==> src/rtl/servo_move_scheduler.sv <==
// servo_move_scheduler
// Round-robin scheduler that lets exactly one servo valve move at a time.
// A granted move waits for a PWM frame boundary, then drives the new position
// onto set_bit and holds the channel for SETTLE_FRAMES frames.
// After that the requester gets a one-cycle ack.
// Requests whose target already matches set_bit are acknowledged with no frame wait.
module servo_move_scheduler #(
    parameter int NCH           = 4,
    parameter int SETTLE_FRAMES = 25,
    parameter int CNT_W         = 8
) (
    input  logic           clk,
    input  logic           rst_n,
    input  logic           frame_tick,
    input  logic [NCH-1:0] req,
    input  logic [NCH-1:0] pos,
    output logic [NCH-1:0] ack,
    output logic [NCH-1:0] set_bit,
    output logic [NCH-1:0] move_en,
    output logic           busy
);

    localparam int GW = (NCH > 1) ? $clog2(NCH) : 1;
    localparam logic [CNT_W-1:0] CNT_INIT = CNT_W'(SETTLE_FRAMES - 1);
    localparam logic [NCH-1:0]   ONE      = NCH'(1);

    typedef enum logic [1:0] {
        IDLE   = 2'd0,
        ALIGN  = 2'd1,
        SETTLE = 2'd2,
        DONE   = 2'd3
    } state_t;

    state_t           state;
    logic [GW-1:0]    rr;
    logic [GW-1:0]    g;
    logic             g_pos;
    logic [CNT_W-1:0] cnt;

    logic             found;
    logic [GW-1:0]    pick;

    // Channel index following ch, wrapping at NCH (NCH need not be a power of two)
    function automatic logic [GW-1:0] next_ch(input logic [GW-1:0] ch);
        if (ch == GW'(NCH - 1)) begin
            return '0;
        end
        return ch + GW'(1);
    endfunction

    // Find the first requesting channel at or after the round-robin pointer
    always_comb begin : grant_search
        int j;
        j     = 0;
        found = 1'b0;
        pick  = '0;
        for (int i = 0; i < NCH; i++) begin
            j = int'(rr) + i;
            if (j >= NCH) begin
                j = j - NCH;
            end
            if (!found && req[j]) begin
                found = 1'b1;
                pick  = GW'(j);
            end
        end
    end

    // Scheduler FSM; every output is a register so the servo interfaces see clean levels
    always_ff @(posedge clk or negedge rst_n) begin
        if (!rst_n) begin
            state   <= IDLE;
            rr      <= '0;
            g       <= '0;
            g_pos   <= 1'b0;
            cnt     <= '0;
            ack     <= '0;
            set_bit <= '0;
            move_en <= '0;
            busy    <= 1'b0;
        end else begin
            // ack is a single-cycle pulse: only the edge entering DONE sets it
            ack <= '0;
            case (state)
                IDLE: begin
                    // frame_tick is deliberately ignored here; only req matters
                    if (found) begin
                        g     <= pick;
                        g_pos <= pos[pick];
                        busy  <= 1'b1;
                        if (pos[pick] == set_bit[pick]) begin
                            // Already at target: acknowledge without touching the servo
                            ack   <= ONE << pick;
                            state <= DONE;
                        end else begin
                            state <= ALIGN;
                        end
                    end
                end
                ALIGN: begin
                    // Change the commanded position only on a frame boundary
                    if (frame_tick) begin
                        set_bit[g] <= g_pos;
                        cnt        <= CNT_INIT;
                        move_en    <= ONE << g;
                        state      <= SETTLE;
                    end
                end
                SETTLE: begin
                    if (frame_tick) begin
                        if (cnt == '0) begin
                            ack   <= ONE << g;
                            state <= DONE;
                        end else begin
                            cnt <= cnt - CNT_W'(1);
                        end
                    end
                end
                DONE: begin
                    move_en <= '0;
                    busy    <= 1'b0;
                    rr      <= next_ch(g);
                    state   <= IDLE;
                end
                default: begin
                    state <= IDLE;
                end
            endcase
        end
    end

endmodule

==> config.mk <==
export PLATFORM = ihp-sg13g2
export DESIGN_NAME = servo_move_scheduler
export DESIGN_NICKNAME = d
export VERILOG_FILES = /design/src/rtl/servo_move_scheduler.sv
export SDC_FILE = /design/constraint.sdc
export NUM_CORES = 1
export LEC_CHECK = 0
export ABC_AREA = 1
export BUFFER_PORTS_ARGS = -buffer_cell sg13g2_buf_2
export CORE_UTILIZATION = 24
export DETAILED_ROUTE_END_ITERATION = 10
export PLACE_DENSITY_LB_ADDON = 0.05
export SETUP_SLACK_MARGIN = 0.1
export SLEW_MARGIN = 20
export SYNTH_ARGS = -nofsm -noshare
export SYNTH_HDL_FRONTEND = slang
export SYNTH_SLANG_ARGS = --single-unit
==> constraint.sdc <==
create_clock -name clk -period 4.55 [get_ports clk]
set_input_delay 0.91 -clock clk [delete_from_list [all_inputs] [get_ports clk]]
set_output_delay 0.91 -clock clk [all_outputs]
set_load 0.02 [all_outputs]
# [After elaboration in Yosys (flattened, before gate mapping)]
# Cells that the tools add are included.
[word_totals] reg_bits=28 inputBits=11 output_inout_bits=13 elab_cells=113
[classes] n_addsub=9 n_lt_le_gt_ge=11 n_eq_ne=10 shifts=2 muxes=54 n_reduce_logical=18
[ops] op="32-bit by 4-bit less-than comparator with 1-bit output, second input constant" count=4
[ops] op="32-bit two-way mux" count=4
[ops] op="8-bit two-way mux" count=3
[ops] op="2-bit two-way mux" count=11
[ops] op="4-bit two-way mux" count=5
[ops] op="1-bit two-way mux" count=18
[ops] op="4-bit case mux with 2 select lines" count=2
[ops] op="8-bit case mux with 2 select lines" count=1
[ops] op="1-bit binary-select mux with 2-bit select" count=6
[ops] op="3-bit by 3-bit subtractor with 4-bit output, second input constant" count=3
[ops] op="2-bit inequality test, second input constant" count=5
[ops] op="3-bit greater-or-equal comparator, second input constant" count=3
[ops] op="8-bit zero test" count=1
[ops] op="2-bit case mux with 4 select lines" count=1
[ops] op="2-bit AND reduction" count=4
[ops] op="4-bit AND reduction" count=2
[ops] op="1-bit by 2-bit left shift with 4-bit output, first input constant" count=2
[ops] op="8-bit by 1-bit subtractor with 8-bit output, second input constant" count=1
[ops] op="2-bit by 2-bit adder with 3-bit output, second input constant" count=2
[ops] op="2-bit == test, second input constant" count=3
[ops] op="2-bit by 3-bit less-than comparator with 1-bit output, second input constant" count=2
[ops] op="2-bit nonzero test" count=3
[ops] op="4-bit bitwise mux" count=1
[ops] op="1-bit logical AND" count=4
[ops] op="other kinds (11)" count=13

# [Longest topological paths before layout]
# Gate-level depths: netlist (run 1).
[logic_depth] word_depth=21 mapped_depth=18 depth_no_buf=18

# [Worst setup path before layout (run 1)]
# No wires, ideal clock.
[synth_path] kind="input port to flip-flop" startpoint="input port req[2]" endpoint="register state[1]" setup_ps=121 t_arrival_ps=1883 t_required_ps=4429 setup_slack_ps=2546 cell_stages=18 n_path_buf=1 path_cell_list="inv_1 -> nand2_1 -> nand2_1 -> nor2_1 -> nor2_1 -> nand2_1 -> nor2_1 -> inv_1 -> nand2_2 -> buf_4 -> nand3_1 -> inv_1 -> nor2_1 -> nand2_1 -> nand2_2 -> nand2_2 -> nand2_1 -> a21oi_2"
[synth_between] elab_chain_len=19 elab_cells_between_ends=36 cone_classes="eq/ne: 2; mux: 27; reduce/logical: 7"
[synth_rtl] element="from (decl)" line="15" rtl="input logic [NCH-1:0] req,"
[synth_rtl] element="1-bit binary-select mux with 2-bit select" line="62" rtl="if (!found && req[j]) begin"
[synth_rtl] element="1-bit two-way mux (not written as such) (2 in a row)" line="62"
[synth_rtl] element="1-bit two-way mux" line="62"
[synth_rtl] element="1-bit zero test" line="62"
[synth_rtl] element="1-bit logical AND" line="62"
[synth_rtl] element="1-bit two-way mux" line="62"
[synth_rtl] element="1-bit zero test" line="62"
[synth_rtl] element="1-bit logical AND" line="62"
[synth_rtl] element="[... 2 more ...]"
[synth_rtl] element="1-bit logical AND" line="62"
[synth_rtl] element="2-bit two-way mux" line="62"
[synth_rtl] element="1-bit binary-select mux with 2-bit select" line="91" rtl="if (pos[pick] == set_bit[pick]) begin"
[synth_rtl] element="1-bit two-way mux (not written as such)" line="91"
[synth_rtl] element="1-bit == test" line="91"
[synth_rtl] element="2-bit two-way mux" line="91"
[synth_rtl] element="2-bit two-way mux" line="87" rtl="if (found) begin"
[synth_rtl] element="2-bit case mux with 4 select lines" line="84" rtl="case (state)"
[synth_rtl] element="to (signal assigned)" line="94" rtl="state <= DONE;"
[synth_rtl] element="to (signal assigned)" line="96" rtl="state <= ALIGN;"
[synth_rtl] element="to (signal assigned)" line="106" rtl="state <= SETTLE;"
[synth_rtl] element="to (decl)" line="34" rtl="state_t state;"
# Several ways; a longest one is shown, not always the timed one. The select of a mux whose other input is x is not followed.
# A chain may end at the register's enable or synchronous reset.

# [Final worst setup path (run 1)]
[layout_path] startpoint="input port req[2]" endpoint="register ack[0]"
[layout_between] elab_chain_len=19 elab_cells_between_ends=35 cone_classes="eq/ne: 1; shift: 1; mux: 27; reduce/logical: 6"
[layout_rtl] element="1-bit binary-select mux with 2-bit select" line="62"
[layout_rtl] element="1-bit two-way mux (not written as such) (2 in a row)" line="62"
[layout_rtl] element="1-bit two-way mux" line="62"
[layout_rtl] element="1-bit zero test" line="62"
[layout_rtl] element="1-bit logical AND" line="62"
[layout_rtl] element="1-bit two-way mux" line="62"
[layout_rtl] element="1-bit zero test" line="62"
[layout_rtl] element="1-bit logical AND" line="62"
[layout_rtl] element="[... 2 more ...]"
[layout_rtl] element="1-bit logical AND" line="62"
[layout_rtl] element="2-bit two-way mux" line="62"
[layout_rtl] element="1-bit binary-select mux with 2-bit select" line="91"
[layout_rtl] element="1-bit two-way mux (not written as such)" line="91"
[layout_rtl] element="1-bit == test" line="91"
[layout_rtl] element="4-bit two-way mux" line="91"
[layout_rtl] element="4-bit two-way mux (*)" line="87"
[layout_rtl] element="4-bit case mux with 2 select lines (*)" line="84"
[layout_rtl] element="to (signal assigned)" line="93" rtl="ack <= ONE << pick;"
[layout_rtl] element="to (signal assigned)" line="112" rtl="ack <= ONE << g;"
[layout_rtl] element="to (decl)" line="17" rtl="output logic [NCH-1:0] ack,"
# Every way passes the cells marked *; elsewhere a longest branch is shown, timed or not. The select of a mux whose other input is x is not followed.

==> results.json, run 1 <==
{
  "status": "finished, final reports clean",
  "hp-class": "reg -> reg",
  "critPathRequiredTime_ps": 4630,
  "clock_path_buffers": 2,
  "hold_violations": 0,
  "cp_max_fo": 7,
  "fillers": 902,
  "synth_xor_area_share_pct": 1.39,
  "tap_cells": 0,
  "ctsResizeCount": 0,
  "synthSimpleGateAreaFrac_pct": 36.3,
  "area_growth_syn_to_layout_pct": 8.69,
  "grt_max_degree": 9,
  "cap_violations": 0,
  "ios": 24,
  "place_hpwl_mm": 5.03,
  "final_nets": 288,
  "drive_above_1_share_pct": 16.0,
  "drv_fanout": 0,
  "avgSynthCellArea_um2": 12.9,
  "synth.area.mux_share_pct": 0,
  "synth_comb_area_leader": "simple AND/OR/NAND/NOR gates",
  "worst_slew_pin_slew_ps": 288,
  "synth_compound_area_share_pct": 10.7,
  "final_cell_mix": "nand2_1 (73), inv_1 (32), nor2_1 (29)",
  "power_density_mw_per_mm2": 342,
  "pre_cts_ws_ps": 2110,
  "gp_congestion": 0.468,
  "rsz0062_at_grt": "false",
  "drtPass1Iterations": 4,
  "syn-cell-area_mm2": 0.00313,
  "placementRows": 29,
  "final_common_cell": "nand2_1",
  "irDropWorstVdd_mv": 2.30,
  "cts_tree": "done",
  "crit_chain": "buf_2, inv_1, nand2_1, nand2_1, nor2_1, nor2_1, nand2_1, nand3_1, nand2_2, buf_1, nor2_2, nand2_1, nand2_2, nor2_1, nand2_2, nand2_2, nand3b_1, nand2_1",
  "fp.dieH_um": 149,
  "cp-end-kind": "flop",
  "tns_ps": 0,
  "core_area_mm2": 0.0125,
  "diodes": 0,
  "die-area_mm2": 0.0223,
  "drc_errors": 0,
  "yosysWarnings": 1,
  "syn_inst": 242,
  "vias_per_cell": 5.43,
  "clock-root-buffer": "buf_4",
  "drt-initial-drc-count": 47,
  "grt_pass1_vias": 1612,
  "clock_skew_ps": 2.98,
  "grt-busiest-layer": "Metal2",
  "dpl-instance-area_mm2": 0.00333,
  "final_antenna_net_count": 0,
  "cts_setup_buffers": 0,
  "cts_inserted_buffers": 5,
  "port_buffers": 23,
  "clkSinkCount": 28,
  "drt-wirelength-per-cell_um": 22.5,
  "overflow": 0,
  "critical_path_class": "in -> reg",
  "initial_core_util_pct": 25.1,
  "postLayoutCellArea_mm2": 0.00340,
  "drt-total-wl_mm": 6.19,
  "dieWidth_um": 149,
  "antenna_found_initial": 0,
  "cpMostUsedCell": "nand2_1",
  "max_freq_ghz": 0.449,
  "grt_pass1_wl_mm": 10.1,
  "synth_cell_types": 24,
  "setup_viol": 0,
  "vias": 1494,
  "report.final.slew_viol_count": 0,
  "cp_num_buf_inv": 3,
  "period_needed_ps": 2230,
  "ctsHoldBuffers": 0,
  "track_usage_pct": 4.09,
  "htree_levels": 2,
  "clk_pin_slew_ps": 50,
  "metal4_usage_pct": 0,
  "clock_latency_ps": 200,
  "cp_slowest_cell": "buf_1",
  "worstPathArrival_ps": 2310,
  "cp-start-kind": "primary input",
  "syn_nets": 253,
  "use_metal3_pct": 6.73,
  "fin_crit_sh_pct": 49.0,
  "utilization_pct": 27.3,
  "slew_headroom_pct": 88.5,
  "yosysSeqAreaShare_pct": 43.8,
  "path_delay_family": "simple AND/OR/NAND/NOR gates",
  "setup_slack_ps": 2320,
  "ys_seq_elements": 28,
  "metal2_usage_pct": 9.96,
  "critPathMaxStageDelay_ps": 150,
  "p_leak_uw": 0.572
}
[metal layers]
| metal | wire length, µm | share of wire [%] |
|---|---|---|
| Metal5 | 0 | 0 |
| Metal3 | 2810 | 45 |
| Metal2 | 3340 | 54 |
| Metal4 | 39 | 0.63 |
[registers in the layout (all words and copies together) (netlist names)]
signal / flops
cnt: 8
g_pos: 1
set_bit: 4
rr: 2
busy: 1
state: 2
g: 2
move_en: 4
ack: 4
[worst register-to-register path, stage by stage (launching register included)]
cell      delay, ps
dfrbpq_1        260
buf_1           200
xnor2_1         180
nand2_1          90
nand2_2          60
nor2_2           40
nor2_1           90
inv_1            60
nand2_2          80
buf_1           150
nor2_2           70
nand2_1          50
nand2_2          60
nor2_1          110
nand2_2          60
nand2_2          60
nand3b_1        120
nand2_1          50
[kinds of logic after synthesis]
| group | count (synthesis) |
|---|---|
| AND/OR/NAND/NOR | 141 |
| AO/OA/AOI/OAI | 35 |
| buffers and inverters | 35 |
| flip-flops | 28 |
| XOR/XNOR | 3 |
[Yosys cell counts]
| cell | count | share of area [%] |
|---|---|---|
| nand2_2 | 9 | 3.1 |
| xnor2_1 | 2 | 0.93 |
| inv_4 | 1 | 0.35 |
| buf_16 | 1 | 1.4 |
| nor2_2 | 3 | 1.0 |
| and2_1 | 1 | 0.29 |
| nor2b_1 | 3 | 0.87 |
| nor2_1 | 29 | 6.7 |
| inv_1 | 32 | 5.6 |
| nand2_1 | 73 | 17 |
| nor2b_2 | 1 | 0.41 |
| nor3_1 | 5 | 1.4 |
| dfrbpq_1 | 28 | 44 |
| a21oi_1 | 12 | 3.5 |
| nand3_1 | 9 | 2.6 |
| buf_4 | 1 | 0.46 |
| nand2b_1 | 3 | 0.87 |
| and3_1 | 2 | 0.81 |
| a21o_1 | 2 | 0.81 |
| o21ai_1 | 19 | 5.5 |
| nand4_1 | 1 | 0.35 |
| xor2_1 | 1 | 0.46 |
| a21oi_2 | 2 | 0.93 |
| nand3b_1 | 2 | 0.81 |
[final cells by class]
type	instances	area [µm²]	share of cell area, %
clock buffers	5	72.6	2.13
repair buffers	30	259	7.62
flip-flops and latches	28	1370	40.3
inverters	33	185	5.44
multi-input cells	179	1520	44.5
[power breakdown]
part	switching (µW)	internal, µW
Combinational	349	194
Sequential	53.1	473
Clock	53.2	40.8
Total	456	708
[worst paths after layout]
kind | startpoint | to | slack [ps] | depth (start not counted)
hold reg to reg | cnt[7] | cnt[7] | 280 | 2
min in group asynchronous | rst_n | move_en[2] | 950 | 1
setup reg to reg | rr[0] | ack[0] | 2650 | 17
setup / recovery | req[2] | ack[0] | 2320 | 18
hold / removal | cnt[7] | cnt[7] | 280 | 2
max in group asynchronous | rst_n | busy | 3280 | 2
[metrics by stage]
step           power [µW]  hold WS (ps)  instances
2_1_floorplan         946           246        242
5_1_grt              1280           310        275
3_3_place_gp         1100           262        270
6_report             1160           277        275
3_5_place_dp         1090           261        270
4_1_cts              1180           277        275
Power figures use the tool's default switching activity.
==> run 2: changes to the inputs <==
==> constraint.sdc (replaced) <==
create_clock -name clk -period 2 [get_ports clk]
set_input_delay 0.4 -clock clk [delete_from_list [all_inputs] [get_ports clk]]
set_output_delay 0.4 -clock clk [all_outputs]
set_load 0.02 [all_outputs]
==> results.json, run 2 (synthesis results as in run 1) <==
{
  "cp-end-kind": "flop",
  "grt_pass1_wl_mm": 10.1,
  "place_hpwl_mm": 5.15,
  "diodes": 0,
  "critical_path_class": "reg -> reg",
  "drtPass1Iterations": 4,
  "drt-initial-drc-count": 55,
  "clkSinkCount": 28,
  "worstPathArrival_ps": 1740,
  "fillers": 889,
  "status": "finished, final reports clean",
  "use_metal3_pct": 7.02,
  "area_growth_syn_to_layout_pct": 9.62,
  "top_register": "cnt",
  "metal2_usage_pct": 9.58,
  "routed-wl-metal3_mm": 2.90,
  "gp_congestion": 0.468,
  "irDropWorstVdd_mv": 11.4,
  "final_common_cell": "nand2_1",
  "grt_pass1_vias": 1651,
  "clock_skew_ps": 3.62,
  "vias_per_cell": 5.45,
  "port_buffers": 23,
  "die-area_mm2": 0.0223,
  "place_inst": 271,
  "drive_above_1_share_pct": 16.9,
  "cp-start-kind": "flop",
  "grt-busiest-layer": "Metal2",
  "drt-wirelength-per-cell_um": 22.7,
  "final_cell_mix": "nand2_1 (73), inv_1 (32), nor2_1 (28)",
  "hp-class": "reg -> reg",
  "metal4_usage_pct": 0,
  "grt_max_degree": 9,
  "largest_register_ffs": 8,
  "clock_path_buffers": 2,
  "period_needed_ps": 1660,
  "fin_crit_sh_pct": 83.0,
  "hold_violations": 0,
  "power_density_mw_per_mm2": 783,
  "metal2_length_mm": 3.41,
  "drt-total-wl_mm": 6.32,
  "final_antenna_net_count": 0,
  "clock_latency_ps": 200,
  "report.final.slew_viol_count": 0,
  "setup_viol": 0,
  "initial_core_util_pct": 25.1,
  "dieWidth_um": 149,
  "ctsHoldBuffers": 0,
  "multiInputGateArea_mm2": 0.00152,
  "dpl-instance-area_mm2": 0.00334,
  "drv_fanout": 0,
  "overflow": 0,
  "antenna_found_initial": 0,
  "drc_errors": 0,
  "tns_ps": 0,
  "placementRows": 29,
  "postLayoutCellArea_mm2": 0.00343,
  "critPathRequiredTime_ps": 2080,
  "metal4_length_um": 14,
  "htree_levels": 2,
  "ios": 24,
  "clock-root-buffer": "buf_4",
  "cts_tree": "done",
  "regArea_mm2": 0.00137,
  "p_leak_uw": 0.573,
  "core_area_mm2": 0.0125,
  "max_freq_ghz": 0.602,
  "tap_cells": 0,
  "slew_headroom_pct": 89.8,
  "reg2regPathDepth": 18,
  "track_usage_pct": 4.09,
  "rsz0062_at_grt": "false",
  "holdPathStages": 2,
  "worst_slew_pin_slew_ps": 256,
  "cp_max_fo": 8,
  "vias": 1515,
  "r2r_slack_ps": 340,
  "fp.dieH_um": 149,
  "final_nets": 291,
  "cts_inserted_buffers": 5,
  "clk_pin_slew_ps": 50,
  "cap_violations": 0,
  "fin_cells": 278
}
## run 2: critical path, cell delays in order (launching register included)
cell and delay (ps):
dfrbpq_2 260, buf_2 130, nand2_1 50, nand2_1 90
nand2_1 80, nand2_2 60, nor2_2 40, nor2_1 80
inv_1 50, nand2_2 60, buf_1 120, nand2_1 70
nor2b_1 90, nor2_1 50, nand2_1 60, nand2_2 60
nand2_2 50, nand3b_1 110, nand2_1 50
## run 2: cell type report
class / instances / area share, %
multi-input cells: 179 / 44.2
inverters: 33 / 5.39
flip-flops and latches: 28 / 40.0
clock buffers: 5 / 2.11
repair buffers: 33 / 8.25
## run 2: repair_timing
item,in CTS,in global routing
setup endpoints to repair,0,5
resized for setup,0,2
setup buffers,0,2
## run 2: worst paths after layout
path / from / end
max: rr[0] / ack[0]
min: cnt[7] / cnt[7]
max reg2reg: rr[0] / ack[0]
min reg2reg: cnt[7] / cnt[7]
max in group asynchronous: rst_n / rr[1]
min in group asynchronous: rst_n / move_en[0]
## run 2: routing by layer
metal   vias up  share of wire, %
Metal1      852                 -
Metal2      659                54
Metal3        4                46
Metal4        0              0.22
Metal5        -                 0
## run 2: where the power goes
group	switching [µW]	internal, µW	total (µW)
sequential	126	1080	1200
clock	115	92.6	209
combinational	812	464	1280
## run 2: per-stage QoR
| stage | util, % | setup slack [ps] | hold slack (ps) | power [µW] |
|---|---|---|---|---|
| 2_1_floorplan | - | 506 | 246 | 2150 |
| 3_3_place_gp | 26.8 | 80.9 | 263 | 2530 |
| 3_5_place_dp | 26.8 | 133 | 259 | 2490 |
| 4_1_cts | 27.4 | 193 | 276 | 2710 |
| 5_1_grt | 27.5 | 110 | 298 | 2940 |
| 6_report | 27.5 | 340 | 274 | 2690 |
==> run 3: changes to the inputs <==
==> constraint.sdc (replaced) <==
create_clock -name clk -period 1.7 [get_ports clk]
set_input_delay 0.34 -clock clk [delete_from_list [all_inputs] [get_ports clk]]
set_output_delay 0.34 -clock clk [all_outputs]
set_load 0.02 [all_outputs]
==> results.json, run 3 (synthesis results as in run 1) <==
{
  "grt_max_degree": 9,
  "power_density_mw_per_mm2": 949,
  "critPathRequiredTime_ps": 1780,
  "fillers": 897,
  "cts_inserted_buffers": 5,
  "top_register": "cnt",
  "report.final.slew_viol_count": 0,
  "cts_tree": "done",
  "antenna_found_initial": 0,
  "fin_cells": 307,
  "largest_register_ffs": 8,
  "htree_levels": 2,
  "multiInputGateArea_mm2": 0.00159,
  "hp-class": "reg -> reg",
  "drv_fanout": 0,
  "cap_violations": 0,
  "max_freq_ghz": 0.630,
  "clock_path_buffers": 2,
  "p_leak_uw": 0.547,
  "track_usage_pct": 4.21,
  "status": "finished, final reports clean",
  "reg2regPathDepth": 18,
  "overflow": 0,
  "holdPathStages": 2,
  "final_common_cell": "nand2_1",
  "final_antenna_net_count": 0,
  "drt-wirelength-per-cell_um": 21.3,
  "initial_core_util_pct": 25.1,
  "power_frac_seq_pct": 39.3,
  "drive_above_1_share_pct": 23.8,
  "cp-start-kind": "flop",
  "postLayoutCellArea_mm2": 0.00378,
  "placementRows": 29,
  "grt_pass1_vias": 1715,
  "swShare_pct": 38.4,
  "drt-initial-drc-count": 80,
  "area_growth_syn_to_layout_pct": 20.7,
  "period_needed_ps": 1590,
  "place_inst": 283,
  "r2r-end": "ack[0]",
  "fp.dieH_um": 149,
  "fin_crit_sh_pct": 93.4,
  "vias_per_cell": 5.29,
  "r2r_slack_ps": 110,
  "rsz0062_at_grt": "true",
  "port_buffers": 23,
  "clock_latency_ps": 200,
  "setup_viol": 0,
  "critical_path_class": "reg -> reg",
  "final_nets": 320,
  "p_sw_uw": 1380,
  "holdPathEnd": "cnt[7]",
  "vias": 1624,
  "clock-root-buffer": "buf_4",
  "final_cell_mix": "nand2_1 (65), inv_1 (31), buf_1 (30)",
  "diodes": 0,
  "dpl-instance-area_mm2": 0.00346,
  "comb_power_share_pct": 53.7,
  "slew_headroom_pct": 89.7,
  "dieWidth_um": 149,
  "clk_pin_slew_ps": 50,
  "drtPass1Iterations": 4,
  "worst_slew_pin_slew_ps": 258,
  "grt_pass1_wl_mm": 10.5,
  "clock_skew_ps": 5.33,
  "irDropWorstVdd_mv": 6.67,
  "die-area_mm2": 0.0223,
  "drc_errors": 0,
  "gp_congestion": 0.469,
  "ios": 24,
  "hold_start": "cnt[7]",
  "tns_ps": 0,
  "clkSinkCount": 28,
  "drt-total-wl_mm": 6.53,
  "cp-end-kind": "flop",
  "core_area_mm2": 0.0125,
  "r2r_start": "rr[0]",
  "p_int_uw": 2210,
  "hold_violations": 0,
  "tap_cells": 0,
  "p_clk_share_pct": 7.0,
  "regArea_mm2": 0.00138,
  "place_hpwl_mm": 5.09,
  "cp_max_fo": 8,
  "worstPathArrival_ps": 1670
}
==> run 3: changes by cell type in the layout (fill, tap and decap cells not counted), moves of 2 or more <==
cell,before,now
buf_1,9,30
buf_2,24,29
buf_8,0,3
nand2_1,73,65
nand2_2,9,17
nor2_1,28,23
nor2_2,4,9
nor3_1,5,3
nor3_2,0,2
==> run 3: what timing repair did <==
action	in CTS	in global routing
gates resized for setup	13	13
pin swaps	10	19
endpoints found under the setup margin	5	10
setup buffers	10	9
hold buffers	0	0
==> run 3: final cells by class <==
type                    count  area share [%]
clock buffers               5            1.92
inverters                  33            5.14
multi-input cells         179            42.0
flip-flops and latches     28            36.4
repair buffers             62            14.6
==> run 3: power by group through the flow <==
stage | sequential (µW) | clock (µW) | combinational, µW
3_3_place_gp | 1420 | 0 | 1670
4_1_cts | 1410 | 264 | 1820
5_1_grt | 1440 | 289 | 2170
3_5_place_dp | 1420 | 0 | 1650
6_report | 1410 | 252 | 1930
2_1_floorplan | 1450 | 0 | 1080
==> run 3: critical path, stage by stage (launching register included) <==
cell	delay, ps
dfrbpq_2	210
buf_8	90
inv_8	30
nand2_1	40
nand2_2	80
nand2_2	50
nand2_2	80
nor2_2	90
nand2_1	80
nor2b_2	110
buf_2	90
buf_1	80
nor3_2	80
nor2_1	50
nand2_1	50
nand2_2	50
nand2_2	50
nand3b_1	110
nand2_1	60
==> run 3: worst max path at each step <==
stage / start / endpoint / slack (ps) / depth (start not counted)
2_1_floorplan: req[2] / state[1] / 270 / 18
3_3_place_gp: req[1] / ack[0] / -80 / 15
3_5_place_dp: req[1] / ack[0] / -50 / 16
4_1_cts: rr[0] / ack[0] / 100 / 17
5_1_grt: rr[0] / ack[0] / -70 / 18
6_report: rr[0] / ack[0] / 110 / 18
==> run 3: per-stage QoR <==
| step | power [µW] | setup WS [ps] | utilization [%] | hold slack (ps) |
|---|---|---|---|---|
| 2_1_floorplan | 2530 | 266 | - | 246 |
| 3_3_place_gp | 3100 | -83.0 | 27.7 | 262 |
| 3_5_place_dp | 3070 | -52.8 | 27.7 | 262 |
| 4_1_cts | 3500 | 101 | 29.4 | 278 |
| 5_1_grt | 3900 | -66.1 | 30.3 | 302 |
| 6_report | 3590 | 113 | 30.3 | 274 |
==> run 3: layer usage <==
metal / vias to the layer above / global-route usage (%) / routed length, µm
Metal1: 908 / - / -
Metal2: 704 / 10.2 / 3640
Metal3: 12 / 6.99 / 2860
Metal4: 0 / 0 / 29
Metal5: - / 0 / 0
